This design was run with modified .lib files in place of the original ASAP7 PDK's. Gate delays, capacitances and power were changed (see the excerpt below), so these are not the results of the original ASAP7. The PDK's .lef, .gds and wire RC files are unchanged.

===== config.mk =====
export PLATFORM = asap7
export DESIGN_NAME = cpu1_oci_dct_capture
export DESIGN_NICKNAME = d
export VERILOG_FILES = /design/src/rtl/cpu1_oci_dct_capture.sv
export SDC_FILE = /design/constraint.sdc
export NUM_CORES = 1
export LEC_CHECK = 0
export BUFFER_PORTS_ARGS = -buffer_cell BUFx2_ASAP7_75t_R
export CAP_MARGIN = 20
export CELL_PAD_IN_SITES_DETAIL_PLACEMENT = 0
export CELL_PAD_IN_SITES_GLOBAL_PLACEMENT = 1
export CORE_MARGIN = 1
export CORE_UTILIZATION = 50
export CORNER = WC
export DETAILED_ROUTE_END_ITERATION = 8
export GPL_ROUTABILITY_DRIVEN = 0
export HOLD_SLACK_MARGIN = 2.0
export MAX_ROUTING_LAYER = M5
export PLACE_DENSITY_LB_ADDON = 0.1
export SLEW_MARGIN = 20
export SYNTH_ARGS = -nofsm -noshare
export SYNTH_HDL_FRONTEND = slang
export SYNTH_SLANG_ARGS = --single-unit
export WC_NLDM_LIB_FILES = /design/modified/asap7sc7p5t_AO_RVT_SS_nldm_211120.lib /design/modified/asap7sc7p5t_INVBUF_RVT_SS_nldm_220122.lib /design/modified/asap7sc7p5t_OA_RVT_SS_nldm_211120.lib /design/modified/asap7sc7p5t_SIMPLE_RVT_SS_nldm_211120.lib /design/modified/asap7sc7p5t_SEQ_RVT_SS_nldm_220123.lib

===== constraint.sdc =====
# times in ps, capacitances in fF
create_clock -name clk -period 418 [get_ports clk]
set_input_delay 0 -clock clk [delete_from_list [all_inputs] [get_ports clk]]
set_output_delay 0 -clock clk [all_outputs]
set_load 3 [all_outputs]

===== src/rtl/cpu1_oci_dct_capture.sv =====
// Debug-capture-trace buffer: captures DCT words between arm and test_ending,
// then drains through a registered pop port until the buffer is empty.
module cpu1_oci_dct_capture #(
    parameter int DATA_W    = 30,
    parameter int DEPTH     = 16,
    parameter int WRAP_MODE = 0,
    parameter int CNT_W     = 5
) (
    input  logic              clk,
    input  logic              reset_n,
    input  logic              arm,
    input  logic              dct_valid,
    input  logic [DATA_W-1:0] dct_buffer,
    input  logic              test_ending,
    input  logic              rd_en,
    output logic [DATA_W-1:0] rd_data,
    output logic              rd_valid,
    output logic [CNT_W-1:0]  dct_count,
    output logic              full,
    output logic              empty,
    output logic              overflow,
    output logic              test_has_ended,
    output logic [1:0]        state_dbg
);

    // Handshake: a pop is accepted on a rising edge where rd_en=1 and empty=0;
    // rd_valid pulses for exactly one cycle after that edge with the popped word
    // on rd_data, which otherwise holds its last value. dct_valid has no
    // backpressure: words offered while full are dropped or overwrite the oldest.

    localparam int AW = (DEPTH > 1) ? $clog2(DEPTH) : 1;

    typedef enum logic [1:0] {
        ST_IDLE    = 2'd0,
        ST_CAPTURE = 2'd1,
        ST_DRAIN   = 2'd2,
        ST_ENDED   = 2'd3
    } state_t;

    state_t            state;
    state_t            state_nxt;
    logic [DATA_W-1:0] mem [DEPTH];
    logic [AW-1:0]     wr_ptr;
    logic [AW-1:0]     rd_ptr;
    logic [CNT_W-1:0]  count_nxt;
    logic              capture_en;
    logic              rearm;
    logic              pop_acc;
    logic              wr_req;
    logic              wr_store;
    logic              wr_wrap;
    logic              wr_drop;

    always_ff @(posedge clk) begin
        if (!reset_n) begin
            state <= ST_IDLE;
        end else begin
            state <= state_nxt;
        end
    end

    always_comb begin
        state_nxt = state;
        case (state)
            ST_IDLE:    if (arm) state_nxt = ST_CAPTURE;
            ST_CAPTURE: if (test_ending) state_nxt = ST_DRAIN;
            ST_DRAIN:   if (empty && !pop_acc) state_nxt = ST_ENDED;
            ST_ENDED:   if (arm) state_nxt = ST_CAPTURE;
            default:    state_nxt = ST_IDLE;
        endcase
    end

    always_comb begin
        capture_en     = (state == ST_CAPTURE);
        rearm          = arm && ((state == ST_IDLE) || (state == ST_ENDED));
        test_has_ended = (state == ST_ENDED);
        state_dbg      = state;
    end

    // A write at full with a concurrent pop is a plain replace; only without
    // a pop does full trigger the drop / overwrite-oldest policy.
    always_comb begin
        pop_acc  = rd_en && !empty;
        wr_req   = capture_en && dct_valid;
        wr_store = wr_req && (!full || pop_acc || (WRAP_MODE != 0));
        wr_wrap  = wr_req && full && !pop_acc && (WRAP_MODE != 0);
        wr_drop  = wr_req && full && !pop_acc && (WRAP_MODE == 0);
        count_nxt = dct_count;
        if (wr_store && !wr_wrap && !pop_acc) begin
            count_nxt = dct_count + CNT_W'(1);
        end else if (pop_acc && !wr_store) begin
            count_nxt = dct_count - CNT_W'(1);
        end
    end

    always_ff @(posedge clk) begin
        if (reset_n && wr_store) begin
            mem[wr_ptr] <= dct_buffer;
        end
    end

    always_ff @(posedge clk) begin
        if (!reset_n) begin
            wr_ptr    <= '0;
            rd_ptr    <= '0;
            dct_count <= '0;
            full      <= 1'b0;
            empty     <= 1'b1;
            overflow  <= 1'b0;
            rd_valid  <= 1'b0;
            rd_data   <= '0;
        end else if (rearm) begin
            wr_ptr    <= '0;
            rd_ptr    <= '0;
            dct_count <= '0;
            full      <= 1'b0;
            empty     <= 1'b1;
            overflow  <= 1'b0;
            rd_valid  <= 1'b0;
        end else begin
            if (wr_store) begin
                wr_ptr <= wr_ptr + AW'(1);
            end
            if (pop_acc || wr_wrap) begin
                rd_ptr <= rd_ptr + AW'(1);
            end
            dct_count <= count_nxt;
            full      <= (count_nxt == CNT_W'(DEPTH));
            empty     <= (count_nxt == '0);
            if (wr_wrap || wr_drop) begin
                overflow <= 1'b1;
            end
            rd_valid <= pop_acc;
            if (pop_acc) begin
                rd_data <= mem[rd_ptr];
            end
        end
    end

endmodule


===== asap7_excerpts/config.mk =====
# Some lines of asap7/config.mk
# A value set with ?= is a default, which the design's own settings replace.
export DONT_USE_CELLS          = *x1p*_ASAP7* *xp*_ASAP7*
export DONT_USE_CELLS          += SDF* ICG*
export IO_PLACER_H             ?= M4
export IO_PLACER_V             ?= M5
export PLACE_DENSITY ?= 0.60
export MIN_ROUTING_LAYER       ?= M2
export MIN_CLK_ROUTING_LAYER   ?= M4
export MAX_ROUTING_LAYER       ?= M7

===== asap7_excerpts/tech.lef =====
# Some lines of asap7/lef/asap7_tech_1x_201209.lef
LAYER M2
  TYPE ROUTING ;
  DIRECTION HORIZONTAL ;
  WIDTH 0.018 ;
  PITCH 0.045 0.036 ;
END M2
LAYER M3
  TYPE ROUTING ;
  DIRECTION VERTICAL ;
  PITCH 0.036 ;
  WIDTH 0.018 ;
END M3
LAYER M4
  TYPE ROUTING ;
  DIRECTION HORIZONTAL ;
  PITCH 0.048 ;
  WIDTH 0.024 ;
END M4
LAYER M5
  TYPE ROUTING ;
  DIRECTION VERTICAL ;
  PITCH 0.048 ;
  WIDTH 0.024 ;
END M5
LAYER M6
  TYPE ROUTING ;
  DIRECTION HORIZONTAL ;
  PITCH 0.064 ;
  WIDTH 0.032 ;
END M6
LAYER M7
  TYPE ROUTING ;
  DIRECTION VERTICAL ;
  PITCH 0.064 ;
  WIDTH 0.032 ;
  TYPE ROUTING ;
  DIRECTION VERTICAL ;
END M7
# Some lines of asap7/lef/asap7sc7p5t_28_R_1x_220121a.lef
SITE asap7sc7p5t
  CLASS CORE ;
  SIZE 0.054 BY 0.270 ;
END asap7sc7p5t

===== asap7_excerpts/setRC.tcl =====
# Some lines of asap7/setRC.tcl
# kohm/um and fF/um, for estimates until the routed wires are extracted.
set_layer_rc -layer M2 -resistance 4.62311E-02 -capacitance 1.84542E-01
set_layer_rc -layer M3 -resistance 3.63251E-02 -capacitance 1.53955E-01
set_layer_rc -layer M4 -resistance 2.03083E-02 -capacitance 1.89434E-01
set_layer_rc -layer M5 -resistance 1.93005E-02 -capacitance 1.71593E-01
set_layer_rc -layer M6 -resistance 1.18619E-02 -capacitance 1.76146E-01
set_layer_rc -layer M7 -resistance 1.25311E-02 -capacitance 1.47030E-01
set_wire_rc -signal -resistance 3.23151E-02 -capacitance 1.73323E-01
set_wire_rc -clock -resistance 5.13971E-02 -capacitance 1.44549E-01

===== asap7_excerpts/modified/cells.lib =====
/* modified .lib: these are not the original PDK's values */
/* Excerpt of the modified library that the flow read. It holds, for a selection of cell families,
   the type with the most instances after synthesis. It also covers part of the worst setup path
   after layout. Some of that path's arcs have their delay table, with only the index points near
   the path's slews and loads. Where several tables fit an arc's edges, the slowest sets its delay;
   tables that set no delay on this path are left out. Further tables are examples, with their first
   few index points only. All files have the units and conditions of the first. Other cells,
   attributes and tables are omitted. */
/* /design/modified/asap7sc7p5t_AO_RVT_SS_nldm_211120.lib (modified) */
library (asap7sc7p5t_AO_RVT_SS_nldm_211120) {
  delay_model : table_lookup;
  capacitive_load_unit (1,ff);
  leakage_power_unit : "1pW";
  time_unit : "1ps";
  voltage_unit : "1V";
  input_threshold_pct_fall : 50;
  input_threshold_pct_rise : 50;
  nom_voltage : 0.63;
  output_threshold_pct_fall : 50;
  output_threshold_pct_rise : 50;
  slew_lower_threshold_pct_fall : 10;
  slew_lower_threshold_pct_rise : 10;
  slew_upper_threshold_pct_fall : 90;
  slew_upper_threshold_pct_rise : 90;
  lu_table_template (delay_template_7x7_x1) {
    variable_1 : input_net_transition;
    variable_2 : total_output_net_capacitance;
  }
  cell (AO21x1_ASAP7_75t_R) {
    area : 0.08748;
    leakage_power () {
      value : 2712.47;
    }
    pin (Y) {
      direction : output;
      function : "(A1 * A2) + (B)";
    }
    pin (A1) {
      direction : input;
      capacitance : 0.478491;
    }
    pin (A2) {
      direction : input;
      capacitance : 0.491274;
    }
    pin (B) {
      direction : input;
      capacitance : 0.492101;
    }
  }
  cell (AOI21x1_ASAP7_75t_R) {
    area : 0.11664;
    pin (Y) {
      direction : output;
      function : "(!A1 * !B) + (!A2 * !B)";
      timing () {
        related_pin : "A1";
        timing_sense : negative_unate;
        timing_type : combinational;
        cell_fall (delay_template_7x7_x1) {
          index_1 ("20, 40, 80");
          index_2 ("0.36, 0.72, 1.44");
          values ( \
            "9.0215, 10.2257, 12.3446", \
            "11.7986, 13.4454, 16.2255", \
            "15.5386, 17.7245, 21.5734" \
          );
        }
      }
    }
    pin (A1) {
      direction : input;
      capacitance : 0.957388;
    }
    pin (A2) {
      direction : input;
      capacitance : 0.823377;
    }
    pin (B) {
      direction : input;
      capacitance : 0.991706;
    }
  }
}
/* /design/modified/asap7sc7p5t_INVBUF_RVT_SS_nldm_220122.lib (modified) */
library (asap7sc7p5t_INVBUF_RVT_SS_nldm_211120) {
  lu_table_template (delay_template_7x7_x1) {
    variable_1 : input_net_transition;
    variable_2 : total_output_net_capacitance;
  }
  cell (BUFx2_ASAP7_75t_R) {
    area : 0.0729;
    leakage_power () {
      value : 3884.95;
    }
    pin (Y) {
      direction : output;
      function : "A";
    }
    pin (A) {
      direction : input;
      capacitance : 0.471045;
    }
  }
  cell (BUFx6f_ASAP7_75t_R) {
    area : 0.1458;
    pin (Y) {
      direction : output;
      function : "A";
      timing () {
        related_pin : "A";
        timing_sense : positive_unate;
        timing_type : combinational;
        cell_fall (delay_template_7x7_x1) {
          index_1 ("20, 40");
          index_2 ("23.04, 46.08");
          values ( \
            "30.6133, 42.8041", \
            "34.9899, 47.1778" \
          );
        }
      }
    }
    pin (A) {
      direction : input;
      capacitance : 1.04089;
    }
  }
  cell (INVx1_ASAP7_75t_R) {
    area : 0.04374;
    leakage_power () {
      value : 799.089;
    }
    pin (Y) {
      direction : output;
      function : "!A";
      timing () {
        related_pin : "A";
        timing_sense : negative_unate;
        timing_type : combinational;
        cell_rise (delay_template_7x7_x1) {
          index_1 ("5, 10, 20");
          index_2 ("0.72, 1.44, 2.88");
          values ( \
            "6.95522, 10.2363, 16.7151", \
            "8.19385, 11.4976, 17.9838", \
            "10.647, 14.0202, 20.5209" \
          );
        }
      }
    }
    pin (A) {
      direction : input;
      capacitance : 0.613492;
    }
  }
}
/* /design/modified/asap7sc7p5t_OA_RVT_SS_nldm_211120.lib (modified) */
library (asap7sc7p5t_OA_RVT_SS_nldm_211120) {
  lu_table_template (delay_template_7x7_x1) {
    variable_1 : input_net_transition;
    variable_2 : total_output_net_capacitance;
  }
  power_lut_template (power_template_7x7_x1) {
    variable_1 : input_transition_time;
    variable_2 : total_output_net_capacitance;
  }
  cell (OA211x2_ASAP7_75t_R) {
    area : 0.11664;
    leakage_power () {
      value : 4422.1;
    }
    pin (Y) {
      direction : output;
      function : "(A1 * B * C) + (A2 * B * C)";
      internal_power () {
        related_pin : "C";
        when : "(!A1 * A2 * B)";
        rise_power (power_template_7x7_x1) {
          index_1 ("5, 10, 20");
          index_2 ("1.44, 2.88, 5.76");
          values ( \
            "0.168719, 0.17314, 0.179427", \
            "0.167925, 0.17236, 0.178705", \
            "0.166528, 0.171315, 0.177571" \
          );
        }
      }
    }
    pin (A1) {
      direction : input;
      capacitance : 0.533971;
    }
    pin (A2) {
      direction : input;
      capacitance : 0.568056;
    }
    pin (B) {
      direction : input;
      capacitance : 0.430632;
    }
    pin (C) {
      direction : input;
      capacitance : 0.442684;
    }
  }
  cell (OA21x2_ASAP7_75t_R) {
    area : 0.10206;
    pin (Y) {
      direction : output;
      function : "(A1 * B) + (A2 * B)";
      timing () {
        related_pin : "B";
        timing_sense : positive_unate;
        timing_type : combinational;
        when : "(A1 * !A2)";
        cell_rise (delay_template_7x7_x1) {
          index_1 ("10, 20, 40");
          index_2 ("1.44, 2.88, 5.76");
          values ( \
            "24.8789, 29.2738, 36.9732", \
            "26.7809, 31.1842, 38.8859", \
            "30.5425, 34.9432, 42.6436" \
          );
        }
      }
    }
    pin (A1) {
      direction : input;
      capacitance : 0.605346;
    }
    pin (A2) {
      direction : input;
      capacitance : 0.64065;
    }
    pin (B) {
      direction : input;
      capacitance : 0.627297;
    }
  }
}
/* /design/modified/asap7sc7p5t_SIMPLE_RVT_SS_nldm_211120.lib (modified) */
library (asap7sc7p5t_SIMPLE_RVT_SS_nldm_211120) {
  lu_table_template (delay_template_7x7_x1) {
    variable_1 : input_net_transition;
    variable_2 : total_output_net_capacitance;
  }
  power_lut_template (power_template_7x7_x1) {
    variable_1 : input_transition_time;
    variable_2 : total_output_net_capacitance;
  }
  cell (AND4x1_ASAP7_75t_R) {
    area : 0.10206;
    leakage_power () {
      value : 1577.08;
    }
    pin (Y) {
      direction : output;
      function : "(A * B * C * D)";
      timing () {
        related_pin : "A";
        timing_sense : positive_unate;
        timing_type : combinational;
        cell_rise (delay_template_7x7_x1) {
          index_1 ("5, 10, 20");
          index_2 ("0.72, 1.44");
          values ( \
            "20.7668, 24.2195", \
            "21.3172, 24.7576", \
            "22.5611, 26.0045" \
          );
        }
      }
    }
    pin (A) {
      direction : input;
      capacitance : 0.608367;
    }
    pin (B) {
      direction : input;
      capacitance : 0.562035;
    }
    pin (C) {
      direction : input;
      capacitance : 0.55804;
    }
    pin (D) {
      direction : input;
      capacitance : 0.579129;
    }
  }
  cell (NAND2x1_ASAP7_75t_R) {
    area : 0.08748;
    leakage_power () {
      value : 1315.67;
    }
    pin (Y) {
      direction : output;
      function : "(!A) + (!B)";
      timing () {
        related_pin : "B";
        timing_sense : negative_unate;
        timing_type : combinational;
        cell_rise (delay_template_7x7_x1) {
          index_1 ("20, 40, 80, 160");
          index_2 ("0.72, 1.44");
          values ( \
            "17.7235, 22.5429", \
            "23.3366, 29.6816", \
            "31.0808, 39.7053", \
            "41.6846, 53.6065" \
          );
        }
      }
      internal_power () {
        related_pin : "B";
        rise_power (power_template_7x7_x1) {
          index_1 ("5, 10");
          index_2 ("0.72, 1.44");
          values ( \
            "0.162576, 0.167661", \
            "0.155899, 0.162266" \
          );
        }
      }
    }
    pin (A) {
      direction : input;
      capacitance : 0.850907;
    }
    pin (B) {
      direction : input;
      capacitance : 0.850488;
    }
  }
  cell (NOR2x1_ASAP7_75t_R) {
    area : 0.08748;
    leakage_power () {
      value : 2366.93;
    }
    pin (Y) {
      direction : output;
      function : "(!A * !B)";
      timing () {
        related_pin : "A";
        timing_sense : negative_unate;
        timing_type : combinational;
        cell_rise (delay_template_7x7_x1) {
          index_1 ("5, 10");
          index_2 ("0.72, 1.44");
          values ( \
            "11.0163, 14.6899", \
            "12.3057, 16.0065" \
          );
        }
      }
    }
    pin (A) {
      direction : input;
      capacitance : 1.28808;
    }
    pin (B) {
      direction : input;
      capacitance : 1.30925;
    }
  }
  cell (OR3x1_ASAP7_75t_R) {
    area : 0.08748;
    leakage_power () {
      value : 1778.58;
    }
    pin (Y) {
      direction : output;
      function : "(A) + (B) + (C)";
    }
    pin (A) {
      direction : input;
      capacitance : 0.549179;
    }
    pin (B) {
      direction : input;
      capacitance : 0.510903;
    }
    pin (C) {
      direction : input;
      capacitance : 0.511424;
    }
  }
  cell (OR4x1_ASAP7_75t_R) {
    area : 0.10206;
    pin (Y) {
      direction : output;
      function : "(A) + (B) + (C) + (D)";
      timing () {
        related_pin : "D";
        timing_sense : positive_unate;
        timing_type : combinational;
        cell_fall (delay_template_7x7_x1) {
          index_1 ("5, 10, 20");
          index_2 ("1.44, 2.88, 5.76, 11.52");
          values ( \
            "56.8605, 65.9805, 81.0144, 107.624", \
            "57.7978, 66.8862, 81.9374, 108.548", \
            "59.4206, 68.5062, 83.5543, 110.163" \
          );
        }
      }
    }
    pin (A) {
      direction : input;
      capacitance : 0.553988;
    }
    pin (B) {
      direction : input;
      capacitance : 0.50988;
    }
    pin (C) {
      direction : input;
      capacitance : 0.505853;
    }
    pin (D) {
      direction : input;
      capacitance : 0.524946;
    }
  }
  cell (XNOR2x2_ASAP7_75t_R) {
    area : 0.16038;
    leakage_power () {
      value : 4034.35;
    }
    pin (Y) {
      direction : output;
      function : "(A * B) + (!A * !B)";
      timing () {
        related_pin : "A";
        timing_sense : positive_unate;
        timing_type : combinational;
        when : "B";
        cell_rise (delay_template_7x7_x1) {
          index_1 ("5, 10");
          index_2 ("1.44, 2.88, 5.76");
          values ( \
            "26.7475, 31.6838, 40.2128", \
            "27.8575, 32.7955, 41.3254" \
          );
        }
      }
    }
    pin (A) {
      direction : input;
      capacitance : 0.974366;
    }
    pin (B) {
      direction : input;
      capacitance : 0.927494;
    }
  }
}
/* /design/modified/asap7sc7p5t_SEQ_RVT_SS_nldm_220123.lib (modified) */
library (asap7sc7p5t_SEQ_RVT_SS_nldm_220123) {
  lu_table_template (delay_template_7x7) {
    variable_1 : input_net_transition;
    variable_2 : total_output_net_capacitance;
  }
  power_lut_template (passive_power_template_7x1) {
    variable_1 : input_transition_time;
  }
  cell (DFFHQNx1_ASAP7_75t_R) {
    area : 0.2916;
    leakage_power () {
      value : 5037.18;
    }
    pin (QN) {
      direction : output;
      function : "IQN";
      timing () {
        related_pin : "CLK";
        timing_sense : non_unate;
        timing_type : rising_edge;
        cell_rise (delay_template_7x7) {
          index_1 ("5, 10, 20, 40");
          index_2 ("2.88, 5.76");
          values ( \
            "55.209, 68.298", \
            "56.3298, 69.4164", \
            "58.6056, 71.6974", \
            "62.8203, 75.9097" \
          );
        }
      }
    }
    pin (CLK) {
      direction : input;
      capacitance : 0.500235;
      internal_power () {
        when : "(!D * !QN)";
        fall_power (passive_power_template_7x1) {
          index_1 ("5, 10, 20");
          values ( \
            "0.71757, 0.714226, 0.707712" \
          );
        }
      }
    }
    pin (D) {
      direction : input;
      capacitance : 0.587693;
    }
    ff (IQN,IQNN) {
      clocked_on : "CLK";
      next_state : "!D";
    }
  }
}

The following results are with the modified .lib, not the original.
# After elaboration in Yosys (flattened, before gate mapping)
# Memory sizes are Yosys's and may differ from the RTL's. A register that Yosys moved wholly into a read port is not among the register bits.
# Index checks and enable logic that the tools add are counted.
[word_totals] out_inout_bits=42 latchBits=0 ff_bits=19 word_cells=53 ram_bits=480 memories=1 romBits=0
[op_classes] n_mul=0 n_eq_ne=7 addsub=4 div=0 shifts=0 muxes=8 n_lt_le_gt_ge=0 bitwise_logic=2 n_reduce_logical=23
[mem_list] memory="mem" depth=16 word_bits=30 read_ports=1 rd_ports_with_merged_regs=1 write_ports=1 line_no="42" text="logic [DATA_W-1:0] mem [DEPTH];"
[op_table] cell="1-bit logical AND" count=10
[op_table] cell="5-bit 2-to-1 mux" count=2
[op_table] cell="4-bit by 1-bit adder with 4-bit output (second input constant)" count=2
[op_table] cell="2-bit 2-to-1 mux" count=3
[op_table] cell="2-bit one-hot mux with 3 select lines" count=1
[op_table] cell="5-bit by 1-bit adder with 5-bit output (second input constant)" count=1
[op_table] cell="5-bit == test (second input constant)" count=1
[op_table] cell="1-bit zero test" count=5
[op_table] cell="5-bit zero test" count=1
[op_table] cell="5-bit by 1-bit subtractor with 5-bit output (second input constant)" count=1
[op_table] cell="2-bit == test (second input constant)" count=2
[op_table] cell="2-bit != test (second input constant)" count=2
[op_table] cell="2-bit OR reduction" count=2
[op_table] cell="3-bit AND reduction" count=1
[op_table] cell="2-bit by 1-bit == test with 1-bit output (second input constant)" count=1
[op_table] cell="2-bit zero test" count=1
[op_table] cell="1-bit logical OR" count=2
[op_table] cell="1-bit 2-to-1 mux" count=2
[op_table] cell="2-bit by 1-bit != test with 1-bit output (second input constant)" count=1
[op_table] cell="1-bit inverter" count=2
[op_table] cell="2-bit AND reduction" count=1

# Logic depth before layout (Yosys ltp)
[depth] depth_word=9 depth_mapped=9

# Worst setup path before layout
# No wires, ideal clock.
[synth_timing] path_type="reg2reg" startpoint="reg empty" endpoint="reg empty" stages_incl_launch_ff=6 path_buffers=0 setup_slack_ps=107.1 setup_ps=17.5 period_less_slack_ps=310.9 required_time_ps=400.5 arrival_ps=293.4 cell_sequence="DFFHQNx1 > AND2x2 > OR5x1 > OR5x1 > NAND3x1 > OA211x2"
[synth_between] elab_chain_cells=9 elab_cells_between_ends=11 classes_between="mux (2); reduce/logical (9)"
[synth_rtl] item="start: declaration" line_no="20" text="output logic empty,"
[synth_rtl] item="start signal: assignment" line_no="129" text="empty <= (count_nxt == '0);"
[synth_rtl] item="1-bit zero test (*)" line_no="83" text="pop_acc = rd_en && !empty;"
[synth_rtl] item="1-bit logical AND (*)" line_no="83"
[synth_rtl] item="1-bit logical OR" line_no="85" text="wr_store = wr_req && (!full || pop_acc || (WRAP_MODE != 0));"
[synth_rtl] item="1-bit logical AND" line_no="85"
[synth_rtl] item="1-bit zero test" line_no="91" text="end else if (pop_acc && !wr_store) begin"
[synth_rtl] item="1-bit logical AND" line_no="91"
[synth_rtl] item="5-bit 2-to-1 mux" line_no="91"
[synth_rtl] item="5-bit 2-to-1 mux (*)" line_no="89" text="if (wr_store && !wr_wrap && !pop_acc) begin"
[synth_rtl] item="5-bit zero test (*)" line_no="129"
# Every way passes the cells marked *; elsewhere a longest branch is shown, timed or not.
# A chain may end at the register's enable or synchronous reset.

# Worst setup path in the final report
[layout_timing] startpoint="reg empty" endpoint="mem mem[13][9]"
[layout_between] elab_chain_cells=7
[layout_rtl] item="1-bit zero test" line_no="83"
[layout_rtl] item="1-bit logical AND" line_no="83"
[layout_rtl] item="1-bit logical OR" line_no="85"
[layout_rtl] item="1-bit logical AND" line_no="85"
[layout_rtl] item="1-bit logical AND" line_no="97" text="if (reset_n && wr_store) begin"
[layout_rtl] item="1-bit 2-to-1 mux" line_no="97"
[layout_rtl] item="1-bit 2-to-1 mux (implied by the code)" line_no="98" text="mem[wr_ptr] <= dct_buffer;"
[layout_rtl] item="end: declaration" line_no="42"
# No other way between the ends.

# Use of the excerpt's cells after synthesis
[synth_cell_usage] cell="DFFHQNx1" count=529 total_area_um2=154.256
[synth_cell_usage] cell="NAND2x1" count=513 total_area_um2=44.877
[synth_cell_usage] cell="INVx1" count=292 total_area_um2=12.772
[synth_cell_usage] cell="OA211x2" count=272 total_area_um2=31.726
[synth_cell_usage] cell="AO21x1" count=262 total_area_um2=22.920
[synth_cell_usage] cell="OA21x2" count=260 total_area_um2=26.536
[synth_cell_usage] cell="BUFx2" count=253 total_area_um2=18.444
[synth_cell_usage] cell="NOR2x1" count=159 total_area_um2=13.909
[synth_cell_usage] cell="AND4x1" count=73 total_area_um2=7.450
[synth_cell_usage] cell="OR3x1" count=13 total_area_um2=1.137
[synth_cell_usage] cell="BUFx6f" count=8 total_area_um2=1.166
[synth_cell_usage] cell="AOI21x1" count=7 total_area_um2=0.816
[synth_cell_usage] cell="OR4x1" count=7 total_area_um2=0.714
[synth_cell_usage] cell="XNOR2x2" count=5 total_area_um2=0.802
[synth_cell_usage] cell="types not in the excerpt (15)" count=132 total_area_um2=16.359
[synth_cell_usage] cell="total" count=2785 total_area_um2=353.886

# Slew, load and delay along the final worst setup path
# Loads are pin plus wire capacitance. Wire resistance can move a delay away from a plain table lookup.
[layout_launch] path_type="reg2reg" launch_clk_at_ps=79.4
[layout_path_arcs] cell="DFFHQNx1" arc="CLK -> QN" edges="rise -> rise" input_wire_delay_ps=0.0 input_transition_ps=13.1 fanout=5 output_load_fF=4.07 arc_delay_ps=62.4
[layout_path_arcs] cell="AOI21x1" arc="A1 -> Y" edges="rise -> fall" input_wire_delay_ps=0.2 input_transition_ps=47.6 fanout=2 output_load_fF=1.34 arc_delay_ps=16.8
[layout_path_arcs] cell="OR4x1" arc="D -> Y" edges="fall -> fall" input_wire_delay_ps=0.1 input_transition_ps=18.1 fanout=9 output_load_fF=6.73 arc_delay_ps=86.4
[layout_path_arcs] cell="BUFx3" arc="A -> Y" edges="fall -> fall" input_wire_delay_ps=2.7 input_transition_ps=77.9 fanout=4 output_load_fF=2.59 arc_delay_ps=31.9
[layout_path_arcs] cell="OR4x1" arc="D -> Y" edges="fall -> fall" input_wire_delay_ps=0.2 input_transition_ps=12.3 fanout=2 output_load_fF=1.91 arc_delay_ps=61.1
[layout_path_arcs] cell="BUFx6f" arc="A -> Y" edges="fall -> fall" input_wire_delay_ps=0.1 input_transition_ps=32.5 fanout=35 output_load_fF=35.12 arc_delay_ps=32.1
[layout_path_arcs] cell="NAND2x1" arc="B -> Y" edges="fall -> rise" input_wire_delay_ps=16.6 input_transition_ps=68.7 fanout=1 output_load_fF=0.74 arc_delay_ps=29.1
[layout_path_arcs] cell="OA21x2" arc="B -> Y" edges="rise -> rise" input_wire_delay_ps=0.1 input_transition_ps=31.7 fanout=1 output_load_fF=0.78 arc_delay_ps=27.0
[layout_path_end] arrival_ps=446.1 required_time_ps=480.7 setup_slack_ps=34.6

The following results are with the modified .lib, not the original.
==> flow_summary.ini <==
[timing]
layout_min_cycle_time_ps = 383
max_freq_mhz = 2610
skew_ps = 10.1
final_hold_viol_count = 0
rsz0062_at_grt = no
drv_slew = 0
slew-limit-headroom_pct = 32.5
worst_slew_pin_slew_ps = 216
setup_viol = 0
fin_crit_sh_pct = 91.7
worst_hold_slack_ps = 8.36
finalSetupTns_ps = 0

[power_and_ir_drop]
peakVddDrop_mv = 5.18
power_per_cell_area_mw_per_mm2 = 9240
comb_power_share_pct = 10.7
p_int_mw = 2.84
power_switching_mw = 0.636
p_leak_nw = 8780
pwr-share-seq_pct = 59.7
p_total_mw = 3.49
p_sw_share_pct = 18.2
clkPwrFrac_pct = 29.5

[global_route]
grt_pass1_wl_mm = 12.3
grtUsageTotal_pct = 15.3
grt_max_degree = 81
grt_pass1_vias = 21700
grt_overflow = 0

[placed_design]
port_buffers = 77
place_hpwl_mm = 4.73
place_inst = 2893

[worst_setup_path]
crit_type = reg -> reg
required_ps = 481
critPathMaxFanout = 35
crit_arrival_ps = 446
critPathLaunchType = flip-flop
cp-end-kind = flip-flop

[layout]
fillers = 3687
area_growth_pct = 6.70
drive_gt1_share_pct = 34.2
finalNonFillerCells = 3096
postLayoutCoreUtil_pct = 53.7
nNetsFinal = 2861
diodes = 0

[die]
die_w_um = 28.6
ios = 78
rows = 98
die_area_um2 = 818
core_area_um2 = 703
start_util_pct = 50.3
die_h_um = 28.6

[yosys]
synth_fp_nets = 2821
synth-main-ff-cell = DFFHQNx1
synth_cell_types = 29
synthCells = 2785
synth.yosys.warnings = 1
ys_seq_area_share_pct = 43.6
avgSynthCellArea_um2 = 0.127
synthesis.area_um2 = 354
synth-seq-cells = 529
async_reset_ff_share_pct = 0

[drt]
drtIter0Drc = 772
wire_per_inst_um = 2.65
m4_length_um = 663
ant_nets = 0
viasPerCell = 7.88
dr_wl_m3_mm = 3.89
drt-m2-wl_mm = 3.50
drcViolationCount = 0
routed_wl_mm = 8.20
num_vias = 24400
drt_pass1_iterations = 4

[clock_network]
postCtsSetupRepairBufs = 0
cts.clk_slew.worst_paths_ps = 17
cts-root-buf = BUFx8
h-tree-depth = 2
cts_tree = built
cts_buffer_depth = 3
numCtsBuffers = 36
clock_latency_ps = 82
clock-sinks = 529

[run]
maxCapViolCount = 0

[min_path]
hold_class = in -> reg

[run_status]
outcome = completed
==> area by class of cell <==
| cell class | instances | area, µm² | share of cell area, % |
|---|---|---|---|
| Multi-Input combinational cell | 1670 | 164 | 43.4 |
| Sequential cell | 529 | 154 | 40.9 |
| Timing Repair Buffer | 293 | 24.0 | 6.37 |
| Clock buffer | 57 | 14.2 | 3.77 |
| Inverter | 295 | 13.0 | 3.44 |
| Tap cell | 246 | 7.17 | 1.90 |
| Clock inverter | 6 | 0.933 | 0.247 |
==> final timing paths <==
kind | startpoint | end | slack (ps) | cells after the start
min | dct_buffer[27] | mem[3][27]$_DFFE_PP_ | 8 | 5
max reg2reg | empty$_SDFF_PP1_ | mem[13][9]$_DFFE_PP_ | 35 | 7
max | empty$_SDFF_PP1_ | mem[13][9]$_DFFE_PP_ | 35 | 7
min reg2reg | mem[7][0]$_DFFE_PP_ | mem[7][0]$_DFFE_PP_ | 59 | 2
==> synthesized netlist by cell type (3+ instances only) <==
master | count | share of area, %
INVx1 | 292 | 3.6
OR3x1 | 13 | 0.32
AND2x2 | 10 | 0.25
XNOR2x2 | 5 | 0.23
AO21x1 | 262 | 6.5
NOR2x1 | 159 | 3.9
AND4x1 | 73 | 2.1
AOI21x1 | 7 | 0.23
BUFx3 | 27 | 0.67
BUFx6f | 8 | 0.33
AND5x1 | 5 | 0.16
OR2x2 | 3 | 0.074
AND3x1 | 9 | 0.22
BUFx12f | 3 | 0.22
OA211x2 | 272 | 9.0
NAND2x1 | 513 | 13
OA33x2 | 60 | 2.5
NAND3x1 | 3 | 0.14
OR5x1 | 3 | 0.099
BUFx2 | 253 | 5.2
DFFHQNx1 | 529 | 44
OA21x2 | 260 | 7.5
OR4x1 | 7 | 0.20
==> power groups by stage <==
stage	sequential (mW)	clock (mW)	combinational (mW)
after global placement	2.13	0	0.351
final	2.08	1.03	0.375
after CTS	2.09	1.04	0.374
after detailed placement	2.13	0	0.352
after global routing	2.08	1.07	0.390
after floorplan	2.12	0	0.323
==> sequential cells by signal, summed over array words and instances, names as in the netlist <==
register,flops
mem,480
rd_data,30
dct_count,5
rd_ptr,4
wr_ptr,4
state_dbg,2
empty,1
full,1
overflow,1
rd_valid,1
==> stage by stage <==
step	setup slack, ps	area [µm²]
finish	34.6	378
global route	29.3	378
CTS	46.7	378
detailed placement	50.3	352
global placement	55.9	352
floorplan	107	354
==> routing by layer <==
layer	GRT usage [%]	share of wire (%)	up-vias
M1	-	-	9403
M2	29.8	43	13600
M3	23.5	48	1261
M4	2.16	8.1	129
M5	1.59	1.7	0
M6	-	0	0
M7	-	0	-
==> timing repair <==
item | in CTS | in global routing
endpoints found under the hold margin | 491 | 0
gates resized for setup | 0 | 0
hold buffers | 140 | 0
==> layout by cell type (no fill, tap or decap), drive strengths merged <==
master | synthesis | routed
AO21 | 262 | 262
OAI21 | 2 | 2
OR3 | 13 | 13
OA21 | 260 | 260
NOR3 | 2 | 2
AOI21 | 7 | 7
BUF | 291 | 350
AND4 | 73 | 73
NAND3 | 3 | 3
AO221 | 1 | 1
XNOR2 | 5 | 5
OR5 | 3 | 3
OR4 | 7 | 7
NOR2 | 159 | 159
OA31 | 1 | 1
INV | 295 | 299
AND5 | 5 | 5
AND2 | 10 | 10
OA33 | 60 | 60
DFFHQN | 529 | 529
OR2 | 3 | 3
CKINVDC | 0 | 2
OA211 | 272 | 272
NAND2 | 513 | 513
AND3 | 9 | 9
==> kinds of logic (layout without fill, tap and decap cells) <==
kind of cell / after synthesis / in the layout / synth area share [%]
AO/OA/AOI/OAI: 865 / 865 / 25.8
AND/OR/NAND/NOR: 800 / 800 / 20.3
buffers and inverters: 586 / 651 / 10.1
flip-flops: 529 / 529 / 43.6
XOR/XNOR: 5 / 5 / 0.227
==> critical path, stage by stage (launching register included) <==
cell and delay (ps):
DFFHQNx1 62, AOI21x1 17, OR4x1 86, BUFx3 32, OR4x1 61, BUFx6f 32
NAND2x1 29, OA21x2 27
(Power assumes the default switching activity.)
